Note: the PDK is modified. The flow below ran on IHP SG13G2 with a modified .lib file, in which the cells' delays, pin capacitances and power were randomly rescaled. The results are therefore not those of the original IHP SG13G2. The other PDK files (.lef, .gds, wire RC) are unchanged.

`src/rtl/posit_binary_if.sv`:
```
// posit_binary_if
//   Handshake bundle for the posit<8,1> to 16-bit integer decoder.
//   Input side:  in_valid / in_ready / posit_in  (producer -> decoder)
//   Output side: out_valid / out_ready / binary_out / nar  (decoder -> consumer)
//   master: the producer/consumer environment around the decoder.
//   slave:  the decoder itself.
interface posit_binary_if;
  logic        in_valid;
  logic        in_ready;
  logic [7:0]  posit_in;
  logic        out_valid;
  logic        out_ready;
  logic [15:0] binary_out;
  logic        nar;

  modport master (
    output in_valid, posit_in, out_ready,
    input  in_ready, out_valid, binary_out, nar
  );

  modport slave (
    input  in_valid, posit_in, out_ready,
    output in_ready, out_valid, binary_out, nar
  );
endinterface

```
`src/rtl/posit_binary.sv`:
```
// posit_binary
//   Multi-cycle decoder from an 8-bit posit<8,1> word to a 16-bit signed
//   two's-complement integer, truncated toward zero. The regime field is
//   scanned serially, one bit per cycle; only one conversion is in flight.
// Ports:
//   clk    - rising-edge clock
//   rst_n  - asynchronous active-low reset
//   bus    - posit_binary_if.slave: in_valid/in_ready/posit_in accept side,
//            out_valid/out_ready/binary_out/nar result side
// Parameters:
//   NAR_VALUE - value presented on binary_out for the NaR input (0x80)
module posit_binary #(
  parameter logic [15:0] NAR_VALUE = 16'h8000
) (
  input  logic           clk,
  input  logic           rst_n,
  posit_binary_if.slave  bus
);

  typedef enum logic [1:0] {
    IDLE = 2'd0,
    SCAN = 2'd1,
    CALC = 2'd2,
    DONE = 2'd3
  } state_t;

  state_t      state_q, state_d;
  logic        sign_q, sign_d;
  logic [6:0]  w_q, w_d;
  logic        run_bit_q, run_bit_d;
  logic [2:0]  run_q, run_d;
  logic [2:0]  cnt_q, cnt_d;
  logic        out_valid_q, out_valid_d;
  logic [15:0] binary_out_q, binary_out_d;
  logic        nar_q, nar_d;

  logic        accept;
  logic [6:0]  w_in;
  logic        scan_bit;
  logic        first_bit;
  logic        is_term;
  logic signed [4:0] k;
  logic signed [4:0] scale;
  logic [4:0]  mant;
  logic [12:0] magnitude;
  logic [15:0] result;

  assign accept = bus.in_valid && (state_q == IDLE);

  // Magnitude of the posit body. For any input other than 0x80 the negated
  // word has a zero MSB, so the low 7 bits of the two's complement suffice.
  assign w_in = bus.posit_in[7] ? (~bus.posit_in[6:0] + 7'd1) : bus.posit_in[6:0];

  // The scanner shifts w left each cycle, so the bit under inspection is
  // always w_q[6]; after scanning, the remaining exponent/fraction bits sit
  // left-aligned with zeros shifted in behind them.
  assign scan_bit  = w_q[6];
  assign first_bit = (cnt_q == 3'd0);
  assign is_term   = !first_bit && (scan_bit != run_bit_q);

  // Scale = 2k + e, where k comes from the regime run length. A negative
  // scale means the value is below one and truncates to zero.
  always_comb begin
    k         = run_bit_q ? (signed'({2'b00, run_q}) - 5'sd1) : -signed'({2'b00, run_q});
    scale     = (k <<< 1) + signed'({4'b0000, w_q[6]});
    mant      = {1'b1, w_q[5:2]};
    magnitude = 13'd0;
    if (!scale[4]) begin
      magnitude = 13'(({12'd0, mant} << scale[3:0]) >> 4);
    end
    result = sign_q ? (16'd0 - {3'b000, magnitude}) : {3'b000, magnitude};
  end

  // Next-state and datapath updates; every register holds unless its state
  // says otherwise.
  always_comb begin
    state_d      = state_q;
    sign_d       = sign_q;
    w_d          = w_q;
    run_bit_d    = run_bit_q;
    run_d        = run_q;
    cnt_d        = cnt_q;
    out_valid_d  = out_valid_q;
    binary_out_d = binary_out_q;
    nar_d        = nar_q;

    case (state_q)
      IDLE: begin
        if (accept) begin
          sign_d    = bus.posit_in[7];
          w_d       = w_in;
          run_bit_d = 1'b0;
          run_d     = 3'd0;
          cnt_d     = 3'd0;
          if (bus.posit_in == 8'h00) begin
            binary_out_d = 16'h0000;
            nar_d        = 1'b0;
            out_valid_d  = 1'b1;
            state_d      = DONE;
          end else if (bus.posit_in == 8'h80) begin
            binary_out_d = NAR_VALUE;
            nar_d        = 1'b1;
            out_valid_d  = 1'b1;
            state_d      = DONE;
          end else begin
            state_d = SCAN;
          end
        end
      end

      SCAN: begin
        cnt_d = cnt_q + 3'd1;
        w_d   = {w_q[5:0], 1'b0};
        if (first_bit) begin
          run_bit_d = scan_bit;
        end
        if (!is_term) begin
          run_d = run_q + 3'd1;
        end
        // Stop once the terminator is consumed or the last body bit is used.
        if (is_term || (cnt_q == 3'd6)) begin
          state_d = CALC;
        end
      end

      CALC: begin
        binary_out_d = result;
        nar_d        = 1'b0;
        out_valid_d  = 1'b1;
        state_d      = DONE;
      end

      DONE: begin
        if (bus.out_ready) begin
          out_valid_d = 1'b0;
          state_d     = IDLE;
        end
      end

      default: begin
        state_d = IDLE;
      end
    endcase
  end

  // State register; reset aborts any conversion and clears the result.
  always_ff @(posedge clk or negedge rst_n) begin
    if (!rst_n) begin
      state_q      <= IDLE;
      sign_q       <= 1'b0;
      w_q          <= 7'd0;
      run_bit_q    <= 1'b0;
      run_q        <= 3'd0;
      cnt_q        <= 3'd0;
      out_valid_q  <= 1'b0;
      binary_out_q <= 16'h0000;
      nar_q        <= 1'b0;
    end else begin
      state_q      <= state_d;
      sign_q       <= sign_d;
      w_q          <= w_d;
      run_bit_q    <= run_bit_d;
      run_q        <= run_d;
      cnt_q        <= cnt_d;
      out_valid_q  <= out_valid_d;
      binary_out_q <= binary_out_d;
      nar_q        <= nar_d;
    end
  end

  assign bus.in_ready   = (state_q == IDLE);
  assign bus.out_valid  = out_valid_q;
  assign bus.binary_out = binary_out_q;
  assign bus.nar        = nar_q;

endmodule

```
`src/flat_wrapper.sv`:
```
// flat-port wrapper written by rule: the top's interface ports become plain ports
module posit_binary_flat 
#(
  parameter logic [15:0] NAR_VALUE = 16'h8000
)
  (clk, rst_n, bus_in_valid, bus_posit_in, bus_out_ready, bus_in_ready, bus_out_valid, bus_binary_out, bus_nar);
  posit_binary_if bus_i ();
  input  logic clk;
  input  logic rst_n;
  input wire logic [$bits(bus_i.in_valid)-1:0] bus_in_valid;
  input wire logic [$bits(bus_i.posit_in)-1:0] bus_posit_in;
  input wire logic [$bits(bus_i.out_ready)-1:0] bus_out_ready;
  output wire logic [$bits(bus_i.in_ready)-1:0] bus_in_ready;
  output wire logic [$bits(bus_i.out_valid)-1:0] bus_out_valid;
  output wire logic [$bits(bus_i.binary_out)-1:0] bus_binary_out;
  output wire logic [$bits(bus_i.nar)-1:0] bus_nar;
  assign bus_i.in_valid = bus_in_valid;
  assign bus_i.posit_in = bus_posit_in;
  assign bus_i.out_ready = bus_out_ready;
  assign bus_in_ready = bus_i.in_ready;
  assign bus_out_valid = bus_i.out_valid;
  assign bus_binary_out = bus_i.binary_out;
  assign bus_nar = bus_i.nar;
  posit_binary #(.NAR_VALUE(NAR_VALUE)) u_core (.clk(clk), .rst_n(rst_n), .bus(bus_i));
endmodule
```
`config.mk`:
```
export PLATFORM = ihp-sg13g2
export DESIGN_NAME = posit_binary_flat
export DESIGN_NICKNAME = d
export VERILOG_FILES = /design/src/rtl/posit_binary_if.sv /design/src/rtl/posit_binary.sv /design/src/flat_wrapper.sv
export SDC_FILE = /design/constraint.sdc
export NUM_CORES = 1
export LEC_CHECK = 0
export BUFFER_PORTS_ARGS = -buffer_cell sg13g2_buf_2
export CELL_PAD_IN_SITES_DETAIL_PLACEMENT = 0
export CELL_PAD_IN_SITES_GLOBAL_PLACEMENT = 1
export CORE_MARGIN = 30
export CORE_UTILIZATION = 50
export CTS_CLUSTER_SIZE = 5
export DETAILED_ROUTE_END_ITERATION = 8
export LIB_FILES = /design/modified/sg13g2_stdcell_typ_1p20V_25C.lib
export MAX_ROUTING_LAYER = Metal4
export PLACE_DENSITY_LB_ADDON = 0.1
export SLEW_MARGIN = 25
export SYNTH_ARGS = -nofsm -noshare
export SYNTH_HDL_FRONTEND = slang
export SYNTH_SLANG_ARGS = --single-unit
export TNS_END_PERCENT = 10
```
`constraint.sdc`:
```
create_clock -name clk -period 4.4 [get_ports clk]
set_input_delay 0.44 -clock clk [delete_from_list [all_inputs] [get_ports clk]]
set_output_delay 0.44 -clock clk [all_outputs]
set_load 0.05 [all_outputs]
```
`ihp-sg13g2_excerpts/config.mk`:
```
# Excerpt of ihp-sg13g2/config.mk
# The design's config.mk overrides what is set with ?=.
export DONT_USE_CELLS += \
sg13g2_lgcp_1 \
sg13g2_sighold \
sg13g2_slgcp_1 \
sg13g2_dfrbp_2
export MIN_ROUTING_LAYER    ?= Metal2
export MAX_ROUTING_LAYER    ?= Metal5
```
`ihp-sg13g2_excerpts/tech.lef`:
```
# Excerpt of ihp-sg13g2/lef/sg13g2_tech.lef
LAYER Metal2
  TYPE ROUTING ;
  DIRECTION VERTICAL ;
  PITCH 0.48 ;
  WIDTH 0.20 ;
END Metal2
LAYER Metal3
  TYPE ROUTING ;
  DIRECTION HORIZONTAL ;
  PITCH 0.42 ;
  WIDTH 0.20 ;
END Metal3
LAYER Metal4
  TYPE ROUTING ;
  DIRECTION VERTICAL ;
  PITCH 0.48 ;
  WIDTH 0.20 ;
END Metal4
LAYER Metal5
  TYPE ROUTING ;
  DIRECTION HORIZONTAL ;
  PITCH 0.42 ;
  WIDTH 0.20 ;
END Metal5
# Excerpt of ihp-sg13g2/lef/sg13g2_stdcell.lef
SITE CoreSite
  CLASS CORE ;
  SIZE 0.48 BY 3.78 ;
END CoreSite
```
`ihp-sg13g2_excerpts/setRC.tcl`:
```
# Excerpt of ihp-sg13g2/setRC.tcl
# kohm/um and pF/um, for estimates until the routed wires are extracted.
set_layer_rc -layer Metal2 -resistance 2.53519E-03 -capacitance 1.69121E-04
set_layer_rc -layer Metal3 -resistance 1.54329E-03 -capacitance 1.82832E-04
set_layer_rc -layer Metal4 -resistance 6.31424E-04 -capacitance 1.66454E-04
set_layer_rc -layer Metal5 -resistance 6.84051E-04 -capacitance 8.57431E-05
set_wire_rc -signal -resistance 2.07259E-03 -capacitance 1.73072E-04
set_wire_rc -clock -resistance 2.48603E-03 -capacitance 1.44812E-04
```
`ihp-sg13g2_excerpts/modified/cells.lib`:
```
/* Modified .lib (not the original IHP SG13G2 values) */
/* Excerpt of the modified library that the flow read. It holds, for a selection of cell families,
   the type with the most total area after synthesis (run 1). Some cells of the worst setup path
   after layout (run 1) are included. Delay tables are given for some arcs of that path, cut to the
   rows and columns near its slews and loads. Of an arc's conditions, only those that set its delay
   on the path are kept. The other tables are samples, cut to their first index points. Everything
   else is left out. */
/* /design/modified/sg13g2_stdcell_typ_1p20V_25C.lib (modified) */
library (sg13g2_stdcell_typ_1p20V_25C) {
  delay_model : table_lookup;
  capacitive_load_unit (1,pf);
  leakage_power_unit : "1pW";
  time_unit : "1ns";
  voltage_unit : "1V";
  input_threshold_pct_fall : 50;
  input_threshold_pct_rise : 50;
  nom_voltage : 1.2;
  output_threshold_pct_fall : 50;
  output_threshold_pct_rise : 50;
  slew_lower_threshold_pct_fall : 20;
  slew_lower_threshold_pct_rise : 20;
  slew_upper_threshold_pct_fall : 80;
  slew_upper_threshold_pct_rise : 80;
  power_lut_template (POWER_7x7ds1) {
    variable_1 : input_transition_time;
    variable_2 : total_output_net_capacitance;
  }
  lu_table_template (TIMING_DELAY_7x7ds1) {
    variable_1 : input_net_transition;
    variable_2 : total_output_net_capacitance;
  }
  power_lut_template (passive_POWER_7x1ds1) {
    variable_1 : input_transition_time;
  }
  cell (sg13g2_a221oi_1) {
    area : 14.5152;
    pin (Y) {
      direction : "output";
      function : "!((A1*A2)+(B1*B2)+C1)";
      timing () {
        related_pin : "B1";
        timing_sense : negative_unate;
        timing_type : combinational;
        when : "(A1 * !A2 * B2 * !C1)";
        cell_fall (TIMING_DELAY_7x7ds1) {
          index_1 ("0.0186, 0.0966, 0.174");
          index_2 ("0.001, 0.0234");
          values ( \
            "0.0283332, 0.0871367", \
            "0.0478858, 0.113378", \
            "0.0603321, 0.136536" \
          );
        }
      }
    }
    pin (A1) {
      direction : "input";
      capacitance : 0.00332254;
    }
    pin (A2) {
      direction : "input";
      capacitance : 0.00336277;
    }
    pin (B1) {
      direction : "input";
      capacitance : 0.00327547;
    }
    pin (B2) {
      direction : "input";
      capacitance : 0.00338306;
    }
    pin (C1) {
      direction : "input";
      capacitance : 0.00319861;
    }
  }
  cell (sg13g2_a22oi_1) {
    area : 10.8486;
    cell_leakage_power : 152.752;
    pin (Y) {
      direction : "output";
      function : "!((A1*A2)+(B1*B2))";
    }
    pin (A1) {
      direction : "input";
      capacitance : 0.00347604;
    }
    pin (A2) {
      direction : "input";
      capacitance : 0.00346717;
    }
    pin (B1) {
      direction : "input";
      capacitance : 0.00340241;
    }
    pin (B2) {
      direction : "input";
      capacitance : 0.00337724;
    }
  }
  cell (sg13g2_and2_1) {
    area : 9.072;
    cell_leakage_power : 125.225;
    pin (X) {
      direction : "output";
      function : "(A*B)";
      timing () {
        related_pin : "A";
        timing_sense : positive_unate;
        timing_type : combinational;
        cell_rise (TIMING_DELAY_7x7ds1) {
          index_1 ("0.0186, 0.0966, 0.174");
          index_2 ("0.001, 0.0234");
          values ( \
            "0.0682864, 0.139134", \
            "0.101442, 0.173292", \
            "0.123199, 0.195901" \
          );
        }
      }
    }
    pin (A) {
      direction : "input";
      capacitance : 0.00231373;
    }
    pin (B) {
      direction : "input";
      capacitance : 0.00230787;
    }
  }
  cell (sg13g2_buf_1) {
    area : 7.2576;
    cell_leakage_power : 146.722;
    pin (X) {
      direction : "output";
      function : "A";
      timing () {
        related_pin : "A";
        timing_sense : positive_unate;
        timing_type : combinational;
        cell_fall (TIMING_DELAY_7x7ds1) {
          index_1 ("0.0966, 0.174");
          index_2 ("0.039, 0.0648, 0.108");
          values ( \
            "0.175314, 0.23218, 0.32721", \
            "0.196537, 0.253554, 0.348545" \
          );
        }
      }
    }
    pin (A) {
      direction : "input";
      capacitance : 0.00199178;
    }
  }
  cell (sg13g2_dfrbpq_1) {
    area : 48.9888;
    cell_leakage_power : 551.357;
    pin (Q) {
      direction : "output";
      function : "IQ";
      timing () {
        related_pin : "CLK";
        timing_sense : non_unate;
        timing_type : rising_edge;
        cell_rise (TIMING_DELAY_7x7ds1) {
          index_1 ("0.0186, 0.0966, 0.174");
          index_2 ("0.0234, 0.039");
          values ( \
            "0.225987, 0.270169", \
            "0.264896, 0.309197", \
            "0.290955, 0.335244" \
          );
        }
      }
    }
    pin (CLK) {
      direction : "input";
      capacitance : 0.00310204;
      internal_power () {
        rise_power (passive_POWER_7x1ds1) {
          index_1 ("0.0186, 0.0966");
          values ( \
            "0.00762229, 0.00735574" \
          );
        }
      }
    }
    pin (D) {
      direction : "input";
      capacitance : 0.00158997;
    }
    pin (RESET_B) {
      direction : "input";
      capacitance : 0.00569706;
    }
    ff (IQ,IQN) {
      clear : "RESET_B'";
      clocked_on : "CLK";
      next_state : "D";
    }
  }
  cell (sg13g2_inv_1) {
    area : 5.4432;
    cell_leakage_power : 73.0837;
    pin (Y) {
      direction : "output";
      function : "!(A)";
      timing () {
        related_pin : "A";
        timing_sense : negative_unate;
        timing_type : combinational;
        cell_rise (TIMING_DELAY_7x7ds1) {
          index_1 ("0.0186, 0.0966, 0.174");
          index_2 ("0.001, 0.0234");
          values ( \
            "0.0150122, 0.0619747", \
            "0.0290784, 0.0929867", \
            "0.0361053, 0.117552" \
          );
        }
      }
    }
    pin (A) {
      direction : "input";
      capacitance : 0.00263805;
    }
  }
  cell (sg13g2_mux2_1) {
    area : 18.144;
    cell_leakage_power : 268.51;
    pin (X) {
      direction : "output";
      function : "(!S*A0)+(S*A1)";
      timing () {
        related_pin : "A0";
        timing_sense : positive_unate;
        timing_type : combinational;
        cell_rise (TIMING_DELAY_7x7ds1) {
          index_1 ("0.0186, 0.0966, 0.174");
          index_2 ("0.001, 0.0234");
          values ( \
            "0.0769849, 0.1458", \
            "0.111591, 0.18073", \
            "0.13514, 0.20515" \
          );
        }
      }
    }
    pin (A0) {
      direction : "input";
      capacitance : 0.00364252;
    }
    pin (A1) {
      direction : "input";
      capacitance : 0.00377884;
    }
    pin (S) {
      direction : "input";
      capacitance : 0.00661591;
    }
  }
  cell (sg13g2_nand2_1) {
    area : 7.2576;
    cell_leakage_power : 147.867;
    pin (Y) {
      direction : "output";
      function : "!(A*B)";
      internal_power () {
        related_pin : "B";
        rise_power (POWER_7x7ds1) {
          index_1 ("0.0186, 0.0966");
          index_2 ("0.001, 0.0234, 0.039");
          values ( \
            "0.00180306, 0.00193944, 0.00191662", \
            "0.00166205, 0.00181361, 0.00181841" \
          );
        }
      }
    }
    pin (A) {
      direction : "input";
      capacitance : 0.00369399;
    }
    pin (B) {
      direction : "input";
      capacitance : 0.00381199;
    }
  }
  cell (sg13g2_nand2b_1) {
    area : 9.072;
    pin (Y) {
      direction : "output";
      function : "!(!A_N*B)";
      timing () {
        related_pin : "A_N";
        timing_sense : positive_unate;
        timing_type : combinational;
        cell_rise (TIMING_DELAY_7x7ds1) {
          index_1 ("0.0186, 0.0966, 0.174");
          index_2 ("0.001, 0.0234");
          values ( \
            "0.0322957, 0.0728891", \
            "0.0529735, 0.0939207", \
            "0.0660145, 0.107336" \
          );
        }
      }
    }
    pin (A_N) {
      direction : "input";
      capacitance : 0.00286999;
    }
    pin (B) {
      direction : "input";
      capacitance : 0.00387247;
    }
  }
  cell (sg13g2_nor2_1) {
    area : 7.2576;
    cell_leakage_power : 89.5574;
    pin (Y) {
      direction : "output";
      function : "!(A+B)";
    }
    pin (A) {
      direction : "input";
      capacitance : 0.00392248;
    }
    pin (B) {
      direction : "input";
      capacitance : 0.00376559;
    }
  }
  cell (sg13g2_nor4_2) {
    area : 21.7728;
    pin (Y) {
      direction : "output";
      function : "!(A+B+C+D)";
      timing () {
        related_pin : "A";
        timing_sense : negative_unate;
        timing_type : combinational;
        cell_rise (TIMING_DELAY_7x7ds1) {
          index_1 ("0.0966, 0.174, 0.3294");
          index_2 ("0.001, 0.0468");
          values ( \
            "0.112061, 0.337938", \
            "0.125717, 0.353956", \
            "0.144268, 0.382099" \
          );
        }
      }
    }
    pin (A) {
      direction : "input";
      capacitance : 0.00742896;
    }
    pin (B) {
      direction : "input";
      capacitance : 0.00737514;
    }
    pin (C) {
      direction : "input";
      capacitance : 0.00731696;
    }
    pin (D) {
      direction : "input";
      capacitance : 0.00713882;
    }
  }
  cell (sg13g2_o21ai_1) {
    area : 9.072;
    cell_leakage_power : 154.501;
    pin (Y) {
      direction : "output";
      function : "!((A1+A2)*B1)";
      timing () {
        related_pin : "A2";
        timing_sense : negative_unate;
        timing_type : combinational;
        cell_fall (TIMING_DELAY_7x7ds1) {
          index_1 ("0.0966, 0.174");
          index_2 ("0.001, 0.0234, 0.039");
          values ( \
            "0.0456729, 0.123181, 0.170643", \
            "0.054948, 0.144286, 0.193997" \
          );
        }
      }
      internal_power () {
        related_pin : "B1";
        rise_power (POWER_7x7ds1) {
          index_1 ("0.0186, 0.0966");
          index_2 ("0.001, 0.0234");
          values ( \
            "0.00127734, 0.0016647", \
            "0.00116167, 0.00148667" \
          );
        }
      }
    }
    pin (A1) {
      direction : "input";
      capacitance : 0.00407958;
    }
    pin (A2) {
      direction : "input";
      capacitance : 0.00404213;
    }
    pin (B1) {
      direction : "input";
      capacitance : 0.00388365;
    }
  }
  cell (sg13g2_or2_1) {
    area : 9.072;
    pin (X) {
      direction : "output";
      function : "(A+B)";
      timing () {
        related_pin : "A";
        timing_sense : positive_unate;
        timing_type : combinational;
        cell_fall (TIMING_DELAY_7x7ds1) {
          index_1 ("0.0186, 0.0966, 0.174");
          index_2 ("0.001, 0.0234, 0.039");
          values ( \
            "0.101074, 0.17154, 0.21081", \
            "0.133076, 0.204438, 0.243744", \
            "0.155429, 0.228625, 0.268233" \
          );
        }
      }
    }
    pin (A) {
      direction : "input";
      capacitance : 0.00241938;
    }
    pin (B) {
      direction : "input";
      capacitance : 0.00225118;
    }
  }
  cell (sg13g2_or3_1) {
    area : 12.7008;
    cell_leakage_power : 202.392;
    pin (X) {
      direction : "output";
      function : "(A+B+C)";
    }
    pin (A) {
      direction : "input";
      capacitance : 0.00254235;
    }
    pin (B) {
      direction : "input";
      capacitance : 0.00247708;
    }
    pin (C) {
      direction : "input";
      capacitance : 0.00235502;
    }
  }
  cell (sg13g2_xor2_1) {
    area : 14.5152;
    cell_leakage_power : 353;
    pin (X) {
      direction : "output";
      function : "(A^B)";
      timing () {
        related_pin : "A";
        timing_sense : non_unate;
        timing_type : combinational;
        cell_rise (TIMING_DELAY_7x7ds1) {
          index_1 ("0.0186, 0.0966, 0.174");
          index_2 ("0.001, 0.0234, 0.039");
          values ( \
            "0.0334739, 0.10868, 0.160189", \
            "0.0497836, 0.127547, 0.179223", \
            "0.0597645, 0.143429, 0.195538" \
          );
        }
      }
    }
    pin (A) {
      direction : "input";
      capacitance : 0.00568782;
    }
    pin (B) {
      direction : "input";
      capacitance : 0.00508425;
    }
  }
}
```
# results with the modified .lib
The excerpt's cells in the synthesized netlist (run 1).
Instances and area: dfrbpq_1 (number 34, area of all instances 1665.6 um^2); o21ai_1 (number 37, area of all instances 335.7 um^2); nand2_1 (number 38, area of all instances 275.8 um^2); a22oi_1 (number 20, area of all instances 217.0 um^2); a221oi_1 (number 10, area of all instances 145.2 um^2); mux2_1 (number 7, area of all instances 127.0 um^2); nor2_1 (number 17, area of all instances 123.4 um^2); inv_1 (number 22, area of all instances 119.8 um^2); nand2b_1 (number 12, area of all instances 108.9 um^2); xor2_1 (number 7, area of all instances 101.6 um^2); and2_1 (number 11, area of all instances 99.8 um^2); buf_1 (number 12, area of all instances 87.1 um^2); nor4_2 (number 3, area of all instances 65.3 um^2); or3_1 (number 4, area of all instances 50.8 um^2); or2_1 (number 3, area of all instances 27.2 um^2); other types (18) (number 93, area of all instances 1037.8 um^2); total (number 330, area of all instances 4587.9 um^2).

Worst setup path after layout (run 1), arc by arc. Loads are pin plus wire capacitance. Wire resistance can move a delay away from a plain table lookup.

Path type: register to register. Launch clock arrival: 0.2198 ns.

Arcs: dfrbpq_1 (pins CLK to Q, edge in and out rise to rise, input wire delay 0.0000 ns, slew at the input 0.0446 ns, load 0.0265 pF, cell delay 0.2475 ns); buf_1 (pins A to X, edge in and out rise to rise, input wire delay 0.0001 ns, slew at the input 0.1154 ns, load 0.0386 pF, cell delay 0.1948 ns); buf_1 (pins A to X, edge in and out rise to rise, input wire delay 0.0002 ns, slew at the input 0.1610 ns, load 0.0376 pF, cell delay 0.2042 ns); nand2b_1 (pins A_N to Y, edge in and out rise to rise, input wire delay 0.0006 ns, slew at the input 0.1572 ns, load 0.0208 pF, cell delay 0.0995 ns); a221oi_1 (pins B1 to Y, edge in and out rise to fall, input wire delay 0.0001 ns, slew at the input 0.0702 ns, load 0.0132 pF, cell delay 0.0756 ns); or2_1 (pins A to X, edge in and out fall to fall, input wire delay 0.0001 ns, slew at the input 0.0798 ns, load 0.0086 pF, cell delay 0.1502 ns); nor4_2 (pins B to Y, edge in and out fall to rise, input wire delay 0.0001 ns, slew at the input 0.0473 ns, load 0.0069 pF, cell delay 0.1242 ns); o21ai_1 (pins A2 to Y, edge in and out rise to fall, input wire delay 0.0001 ns, slew at the input 0.1006 ns, load 0.0337 pF, cell delay 0.1552 ns); buf_1 (pins A to X, edge in and out fall to fall, input wire delay 0.0008 ns, slew at the input 0.1515 ns, load 0.0414 pF, cell delay 0.1954 ns); nor4_2 (pins A to Y, edge in and out fall to rise, input wire delay 0.0005 ns, slew at the input 0.1323 ns, load 0.0134 pF, cell delay 0.1795 ns); o21ai_1 (pins A1 to Y, edge in and out rise to fall, input wire delay 0.0002 ns, slew at the input 0.1410 ns, load 0.0039 pF, cell delay 0.0710 ns).

Data arrival time: 1.9198 ns. Required time: 4.4974 ns. Setup slack: 2.5776 ns.

# results with the modified .lib
==> results of run 1 <==
flip-flops by register name, summed over array words and instances, names as in the netlist:
register and flops:
u_core.bus.nar 1, u_core.state_q 2, u_core.sign_q 1, u_core.w_q 7, u_core.cnt_q 3, u_core.run_q 3, u_core.bus.out_valid 1, u_core.bus.binary_out 15
u_core.run_bit_q 1
logic make-up after synthesis:
kind of cell	count (synthesis)	share of synthesized area (%)
flip-flops	34	36.3
buffers and inverters	44	7.87
AO/OA/AOI/OAI	88	19.8
AND/OR/NAND/NOR	143	28.7
XOR/XNOR	13	4.11
multiplexers	8	3.20
how the worst max path moves through the flow:
stage / slack [ns] / endpoint
after floorplan: 3.00 / u_core.bus.binary_out[12]
after global placement: 2.60 / u_core.bus.binary_out[14]
after detailed placement: 2.62 / u_core.bus.binary_out[14]
after CTS: 2.60 / u_core.bus.binary_out[15]
after global routing: 2.45 / u_core.bus.binary_out[14]
final: 2.58 / u_core.bus.binary_out[15]
power by group through the flow:
stage                     combinational [mW]  clock (mW)  sequential [mW]
after floorplan                        0.691           0            0.555
after detailed placement               0.936           0            0.508
after CTS                              0.940       0.193            0.505
after global placement                 0.935           0            0.507
final                                  0.934       0.187            0.507
after global routing                    1.04       0.206            0.519
synthesized netlist by cell type (all sizes together) (4+ instances only):
master  number
nor3         9
nand3       18
a21o         6
xnor2        6
or3          4
and2        12
dfrbpq      34
nor4         7
buf         22
o21ai       37
a221oi      10
inv         22
nand2b      13
a22oi       20
mux2         8
nand2       38
nor2b        9
nor2        17
nand3b       4
xor2         7
a21oi       15
worst reg2reg max path: cells and delay by family, from the launching register on:
| family | cells | stage delay [ns] |
|---|---|---|
| flip-flops | 1 | 0.25 |
| AO/OA/AOI/OAI | 3 | 0.31 |
| buffers and inverters | 3 | 0.59 |
| AND/OR/NAND/NOR | 4 | 0.55 |
area by class of cell:
| class | instances | area [µm²] | share of cell area, % |
|---|---|---|---|
| timing repair buffer | 53 | 439 | 8.77 |
| sequential | 34 | 1670 | 33.3 |
| multi-input combinational | 252 | 2560 | 51.2 |
| inverter | 22 | 120 | 2.39 |
| clock buffer | 15 | 218 | 4.35 |
metal layers:
layer	share of wire, %	vias up	track usage, %	wire length [µm]
Metal3	45	44	8.62	4140
Metal5	0	-	-	0
Metal1	-	1276	-	-
Metal4	2.8	0	0	257
Metal2	52	1088	13.3	4830
==> results.tsv, run 1 <==
metric	value	unit
Tmin final	1.82	ns
Setup WS post-layout	2.58	ns
WP data required	4.50	ns
hold depth	2	
Nets	384	
Sw Pwr	0.821	mW
most area-hungry cell type in the Yosys netlist	dfrbpq_1	
yosys warns	1	
register area share after synthesis	36.3	%
total number of vias	2408	
CTS tree	done	
CTS H-tree lvls	3	
Worst-Skew Late Latency	0.22	ns
non-filler cells, final	376	
Final Hold Vio Count	0	
worst path buffer plus inverter count	3	
initial antenna violation count	0	
P&R area growth vs syn	9.06	%
die span in x	156	µm
DP Worst Slack	2.62	ns
Cell Chain, Critical Path	buf_1 -> buf_1 -> nand2b_1 -> a221oi_1 -> or2_1 -> nor4_2 -> o21ai_1 -> buf_1 -> nor4_2 -> o21ai_1	
Iteration-0 DRC Markers	185	
I/O pins	31	
Leak Pwr	268	nW
synthesized net count	342	
DR pass1 iterations	4	
run status	finished, final reports clean	
max-capacitance violation count	0	
CTS Sinks	34	
core area	9030	µm²
vias in the first global route	2483	
Post-Place Cell Area	4790	µm²
Clock Power Share	11.5	%
Synth top area share	36.3	%
most frequent cell on the critical path	buf_1	
P_int	0.806	mW
Via-to-Cell Ratio	6.40	
top post-synthesis cells by area	dfrbpq_1 36%, o21ai_1 7.3%, nand2_1 6.0%	
stages on the worst setup path	10	
WP data arrival	1.92	ns
Longest Clk Path Bufs	2	
IO buf count	30	
Fmax	549	MHz
Top FF cell, synth	dfrbpq_1	
post-route setup TNS	0	ns
placed insts	361	
Sw Share	50.4	%
ANT cells	0	
Max-slew headroom	86.7	%
Critical Path End Type	flop	
commonest cells after routing, fill and taps aside	38 x nand2_1, 37 x o21ai_1, 34 x dfrbpq_1	
Hold Path End	u_core.bus.binary_out[4]	
crit-path max cell delay	0.25	ns
Final Util	55.4	%
power density over the cells	325	nW/µm²
Max rail drop VDD	3.80	mV
RR Startpoint	u_core.w_q[6]	
first-pass GRT wire length	15000	µm
largest net degree at the start of global routing	9	
Post-Syn Instances	330	
total power	1.63	mW
Fillers	528	
Slew @ Worst Pin	0.333	ns
die area	24300	µm²
Reg clk slew, reported paths	0.04	ns
cell area after synthesis	4590	µm²
CTS resizes	0	
Slowest cell on crit path	dfrbpq_1	
post-synth cell types	33	
Final Setup Violations	0	
Design Area, Final	5000	µm²
capturing point of the worst reg2reg path	u_core.bus.binary_out[15]	
Num CTS Buffers	9	
Seq cells post-synth	34	
total track usage	7.43	%
crit path kind	reg2reg	
gpl congestion	0.603	
Site Rows	25	
WHS	0.263	ns
r2r worst-path depth	10	
CP Launch Type	flop	
hold bufs inserted after CTS	0	
CP startpoint	u_core.w_q[6]	
Flop pwr share	31.1	%
syn_area_per_cell	13.9	µm²
initial core utilization	50.8	%
Post-DP HPWL	7280	µm
RSZ-0062 raised after global routing	no	
setup bufs post-CTS	0	
fin crit share	41.4	%
max-fanout violation count	0	
fin. max-slew vios	0	
most common cell after layout, fill and taps aside	nand2_1	
Hold Startpoint	u_core.bus.binary_out[4]	
r2r setup slk	2.58	ns
tap cells	0	
combinational power share	57.4	%
DRC violations left	0	
Post-Route WL	9230	µm
clock skew	0.00584	ns
Overflow after GRT	0	
Final ANT Viol Nets	0	
Clock Tree Root	buf_4	
drt wl/cell	24.5	µm
Die Y	156	µm
fraction of layout cells with a size suffix above 1	13.6	%
delay-heaviest family, CP	buffers and inverters	
Hold Crit Class	reg2reg	
critical path peak fanout	8	
Note: power is estimated with default switching activity, not from simulation.
==> run 2: changes to the inputs <==
- CORE_UTILIZATION: 50 -> 42
- clock period: 4.4 -> 1.5 ns (I/O delays scaled with it)
# results with the modified .lib
==> results.tsv, run 2 (synthesis gave the netlist of run 1 again) <==
metric	value	unit	change
run status	finished, final reports clean		unchanged
Final Setup Violations	0		unchanged
power density over the cells	959	nW/µm²	was 325 nW/µm²
critical path peak fanout	5		was 8
die area	27100	µm²	was 24,300 µm²
initial antenna violation count	0		unchanged
Slowest cell on crit path	or4_1		was dfrbpq_1
total number of vias	2518		was 2,408
drt wl/cell	25.2	µm	was 24.5 µm
die span in x	165	µm	was 156 µm
clock skew	0.00559	ns	was 0.00584 ns
worst path buffer plus inverter count	0		was 3
delay-heaviest family, CP	simple AND/OR/NAND/NOR gates		was buffers and inverters
crit-path max cell delay	0.28	ns	was 0.25 ns
Die Y	165	µm	was 156 µm
Via-to-Cell Ratio	6.39		was 6.40
max reg flops	15		unchanged
Worst-Skew Late Latency	0.23	ns	was 0.22 ns
most common cell after layout, fill and taps aside	nand2_1		unchanged
fin crit share	93.4	%	was 41.4%
Nets	402		was 384
Longest Clk Path Bufs	2		unchanged
Final ANT Viol Nets	0		unchanged
Max rail drop VDD	11.2	mV	was 3.80 mV
total track usage	7.20	%	was 7.43%
largest net degree at the start of global routing	9		unchanged
CTS tree	done		unchanged
Post-DP HPWL	7950	µm	was 7280 µm
max-fanout violation count	0		unchanged
CTS Sinks	34		unchanged
CTS H-tree lvls	3		unchanged
WHS	0.114	ns	was 0.263 ns
Fmax	714	MHz	was 549 MHz
Clock Tree Root	buf_4		unchanged
Hold Crit Class	in2reg		was reg2reg
tap cells	0		unchanged
I/O pins	31		unchanged
post-route setup TNS	0	ns	unchanged
Tmin final	1.40	ns	was 1.82 ns
CP Launch Type	flop		unchanged
WP data required	1.61	ns	was 4.50 ns
Cell Chain, Critical Path	mux2_1 -> and3_1 -> o21ai_1 -> nand2b_1 -> or4_1 -> nor4_2 -> o21ai_1		was buf_1 -> buf_1 -> nand2b_1 -> a221oi_1 -> or2_1 -> nor4_2 -> o21ai_1 -> buf_1 -> nor4_2 -> o21ai_1
gpl congestion	0.598		was 0.603
fin. max-slew vios	0		unchanged
Reg clk slew, reported paths	0.04	ns	about the same
ANT cells	0		unchanged
WP data arrival	1.51	ns	was 1.92 ns
vias in the first global route	2553		was 2,483
setup bufs post-CTS	0		unchanged
CTS resizes	0		unchanged
wl on Metal2	5250	µm	was 4830 µm
first-pass GRT wire length	15700	µm	was 15,000 µm
RSZ-0062 raised after global routing	no		unchanged
P&R area growth vs syn	12.4	%	was 9.06%
fraction of layout cells with a size suffix above 1	15.2	%	was 13.6%
Critical Path End Type	flop		unchanged
non-filler cells, final	394		was 376
core area	10600	µm²	was 9030 µm²
hold bufs inserted after CTS	0		unchanged
most frequent cell on the critical path	o21ai_1		was buf_1
Metal3 wire len	4460	µm	was 4140 µm
DR pass1 iterations	4		unchanged
Leak Pwr	353	nW	was 268 nW
max-capacitance violation count	0		unchanged
Iteration-0 DRC Markers	136		was 185
placed insts	379		was 361
crit path kind	reg2reg		unchanged
Post-Route WL	9940	µm	was 9230 µm
Final Util	48.5	%	was 55.4%
IO buf count	30		unchanged
Slew @ Worst Pin	0.293	ns	was 0.333 ns
Final Hold Vio Count	0		unchanged
commonest cells after routing, fill and taps aside	38 x nand2_1, 37 x o21ai_1, 37 x buf_2		was 38 x nand2_1, 37 x o21ai_1, 34 x dfrbpq_1
Overflow after GRT	0		unchanged
DR WL Metal4	233	µm	was 257 µm
Site Rows	27		was 25
Num CTS Buffers	9		unchanged
initial core utilization	43.2	%	was 50.8%
DRC violations left	0		unchanged
Max-slew headroom	88.3	%	was 86.7%
==> run 2: where the power goes <==
part	internal, mW	switching, mW
registers	1.23	0.248
logic	0.921	1.99
clock network	0.312	0.248
total	2.46	2.48
==> run 2: tightest hold or removal path, cell delays in order <==
cell and delay [ns]:
buf_2 0.06, nand2_1 0.05, nand2_1 0.03, a21oi_1 0.03
==> run 2: metal layers <==
layer   GRT usage, %  part of all wire [%]  vias up
Metal5             -                     0        -
Metal4             0                   2.3        0
Metal3          8.20                    45       49
Metal2          13.1                    53     1149
Metal1             -                     -     1320
==> run 2: path summary, 6_finish.rpt <==
check	end	from	depth (start not counted)	slack, ns
max in group asynchronous	u_core.bus.binary_out[15]	rst_n	3	0.93
setup reg to reg	u_core.bus.binary_out[15]	u_core.w_q[6]	7	0.1
hold reg to reg	u_core.bus.binary_out[1]	u_core.bus.binary_out[1]	2	0.26
min in group asynchronous	u_core.w_q[0]	rst_n	1	0.18
hold / removal	u_core.state_q[1]	bus_out_ready	4	0.11
setup / recovery	u_core.bus.binary_out[15]	u_core.w_q[6]	7	0.1
==> run 2: layout make-up <==
class | instances | area, µm²
Fill cell | 644 | 5470
Clock buffer | 15 | 218
Timing Repair Buffer | 71 | 590
Multi-Input combinational cell | 252 | 2560
Sequential cell | 34 | 1670
Inverter | 22 | 120
==> run 2: per-stage QoR <==
step | setup slack [ns] | cell area, µm² | total power, mW
floorplan | 0.127 | 4590 | 3.66
global placement | 0.0492 | 4930 | 4.38
CTS | 0.00621 | 5150 | 4.97
detailed placement | 0.0265 | 4930 | 4.39
global route | 0.00464 | 5160 | 5.37
finish | 0.0997 | 5160 | 4.95
==> run 3: changes to the inputs <==
- CORE_UTILIZATION: 42 -> 50
- clock period: 1.5 -> 1.65 ns (I/O delays scaled with it)
# results with the modified .lib
==> results.tsv, run 3 (synthesis gave the netlist of run 1 again) <==
metric	value	unit	change
run status	finished, final reports clean		unchanged
ANT cells	0		unchanged
CTS tree	done		unchanged
critical path peak fanout	8		was 5
Final ANT Viol Nets	0		unchanged
total track usage	7.47	%	was 7.20%
Leak Pwr	262	nW	was 353 nW
Max-slew headroom	88.0	%	was 88.3%
hold bufs inserted after CTS	0		unchanged
first-pass GRT wire length	15000	µm	was 15,700 µm
Clock Power Share	11.5	%	was 11.3%
post-route setup TNS	0	ns	unchanged
r2r worst-path depth	9		was 7
Hold Crit Class	in2reg		unchanged
IO buf count	30		unchanged
total number of vias	2476		was 2,518
max-fanout violation count	0		unchanged
DRC violations left	0		unchanged
DR pass1 iterations	4		unchanged
fin crit share	91.7	%	was 93.4%
drt wl/cell	24.5	µm	was 25.2 µm
Via-to-Cell Ratio	6.38		was 6.39
WP data required	1.75	ns	was 1.61 ns
hold depth	4		unchanged
Overflow after GRT	0		unchanged
clock skew	0.00517	ns	was 0.00559 ns
most common cell after layout, fill and taps aside	nand2_1		unchanged
RSZ-0062 raised after global routing	no		unchanged
CP startpoint	u_core.w_q[6]		unchanged
CP Launch Type	flop		unchanged
Post-DP HPWL	7560	µm	was 7950 µm
Slew @ Worst Pin	0.301	ns	was 0.293 ns
P_int	2.22	mW	was 2.46 mW
Sw Pwr	2.23	mW	was 2.48 mW
CTS H-tree lvls	3		unchanged
Num CTS Buffers	9		unchanged
Final Hold Vio Count	0		unchanged
fin. max-slew vios	0		unchanged
I/O pins	31		unchanged
largest net degree at the start of global routing	9		unchanged
WP data arrival	1.61	ns	was 1.51 ns
gpl congestion	0.600		was 0.598
vias in the first global route	2509		was 2,553
commonest cells after routing, fill and taps aside	38 x nand2_1, 37 x o21ai_1, 35 x buf_2		was 38 x nand2_1, 37 x o21ai_1, 37 x buf_2
P&R area growth vs syn	11.5	%	was 12.4%
initial core utilization	50.8	%	was 43.2%
max-capacitance violation count	0		unchanged
CTS Sinks	34		unchanged
core area	9030	µm²	was 10,600 µm²
die span in x	156	µm	was 165 µm
Fmax	661	MHz	was 714 MHz
capturing point of the worst reg2reg path	u_core.bus.binary_out[14]		was u_core.bus.binary_out[15]
Longest Clk Path Bufs	2		unchanged
fraction of layout cells with a size suffix above 1	14.7	%	was 15.2%
crit path kind	reg2reg		unchanged
Worst-Skew Late Latency	0.22	ns	was 0.23 ns
Flop pwr share	30.5	%	was 29.9%
Nets	396		was 402
Clock Tree Root	buf_4		unchanged
Post-Route WL	9490	µm	was 9940 µm
Sw Share	50.2	%	about the same
die area	24300	µm²	was 27,100 µm²
max reg flops	15		unchanged
Max rail drop VDD	8.33	mV	was 11.2 mV
setup bufs post-CTS	0		unchanged
Site Rows	25		was 27
RR Startpoint	u_core.w_q[6]		unchanged
power density over the cells	870	nW/µm²	was 959 nW/µm²
Iteration-0 DRC Markers	123		was 136
tap cells	0		unchanged
combinational power share	57.9	%	was 58.8%
WHS	0.134	ns	was 0.114 ns
Critical Path End Type	flop		unchanged
Tmin final	1.51	ns	was 1.40 ns
Reg clk slew, reported paths	0.04	ns	about the same
Die Y	156	µm	was 165 µm
initial antenna violation count	0		unchanged
Final Setup Violations	0		unchanged
r2r setup slk	0.14	ns	was 0.1 ns
CTS resizes	0		unchanged
Critical Path End	u_core.bus.binary_out[14]		was u_core.bus.binary_out[15]
==> run 3: cell count changes in the layout (fill, tap and decap cells not counted) <==
cell      delta
buf_1        -4
buf_2        -2
buf_4        -1
buf_8        +1
dfrbpq_1     +1
dfrbpq_2     -1
==> run 3: worst min-delay path by stage <==
stage	start	endpoint	slack [ns]
final	bus_out_ready	u_core.state_q[0]	0.13
after global routing	bus_out_ready	u_core.state_q[1]	0.13
after CTS	bus_out_ready	u_core.state_q[0]	0.12
after detailed placement	u_core.bus.binary_out[2]	u_core.bus.binary_out[2]	0.26
after global placement	u_core.bus.binary_out[4]	u_core.bus.binary_out[4]	0.25
after floorplan	rst_n	u_core.bus.binary_out[0]	0.26
==> run 3: worst max-delay path, stage by stage (launching register included) <==
cell and delay, ns:
dfrbpq_1 0.24, buf_1 0.17, buf_1 0.14, a221oi_1 0.08, or2_1 0.15, nor4_2 0.12, o21ai_1 0.11, buf_2 0.15
nor4_2 0.16, o21ai_1 0.07
==> run 3: area by class of cell <==
type | instances | area [µm²]
sequential | 34 | 1670
timing repair buffer | 65 | 552
inverter | 22 | 120
multi-input combinational | 252 | 2560
clock buffer | 15 | 218
fill | 535 | 3910
==> run 3: metrics by stage <==
| stage | cells | util [%] | setup slack, ns | power, mW | instance area (µm²) |
|---|---|---|---|---|---|
| 2_1_floorplan | 330 | - | 0.277 | 3.32 | 4590 |
| 3_5_place_dp | 373 | 54.3 | 0.156 | 3.94 | 4900 |
| 4_1_cts | 388 | 56.7 | 0.143 | 4.46 | 5120 |
| 3_3_place_gp | 373 | 54.3 | 0.195 | 3.93 | 4900 |
| 5_1_grt | 388 | 56.7 | 0.0252 | 4.79 | 5120 |
| 6_report | 388 | 56.7 | 0.137 | 4.45 | 5120 |
==> run 3: metal layers <==
layer   global-route usage [%]  part of all wire, %  vias to the layer above  wire length, µm
Metal1                       -                    -                     1298                -
Metal4                  0.0188                  3.8                        0              364
Metal5                       -                    0                        -                0
Metal3                    8.53                   44                       73             4190
Metal2                    13.6                   52                     1105             4940
==> run 3: power groups by stage <==
| stage | Combinational (mW) | Sequential, mW | Clock, mW |
|---|---|---|---|
| after floorplan | 1.84 | 1.48 | 0 |
| after global placement | 2.56 | 1.37 | 0 |
| after detailed placement | 2.57 | 1.37 | 0 |
| after global routing | 2.84 | 1.40 | 0.557 |
| after CTS | 2.58 | 1.37 | 0.523 |
| final | 2.58 | 1.36 | 0.513 |
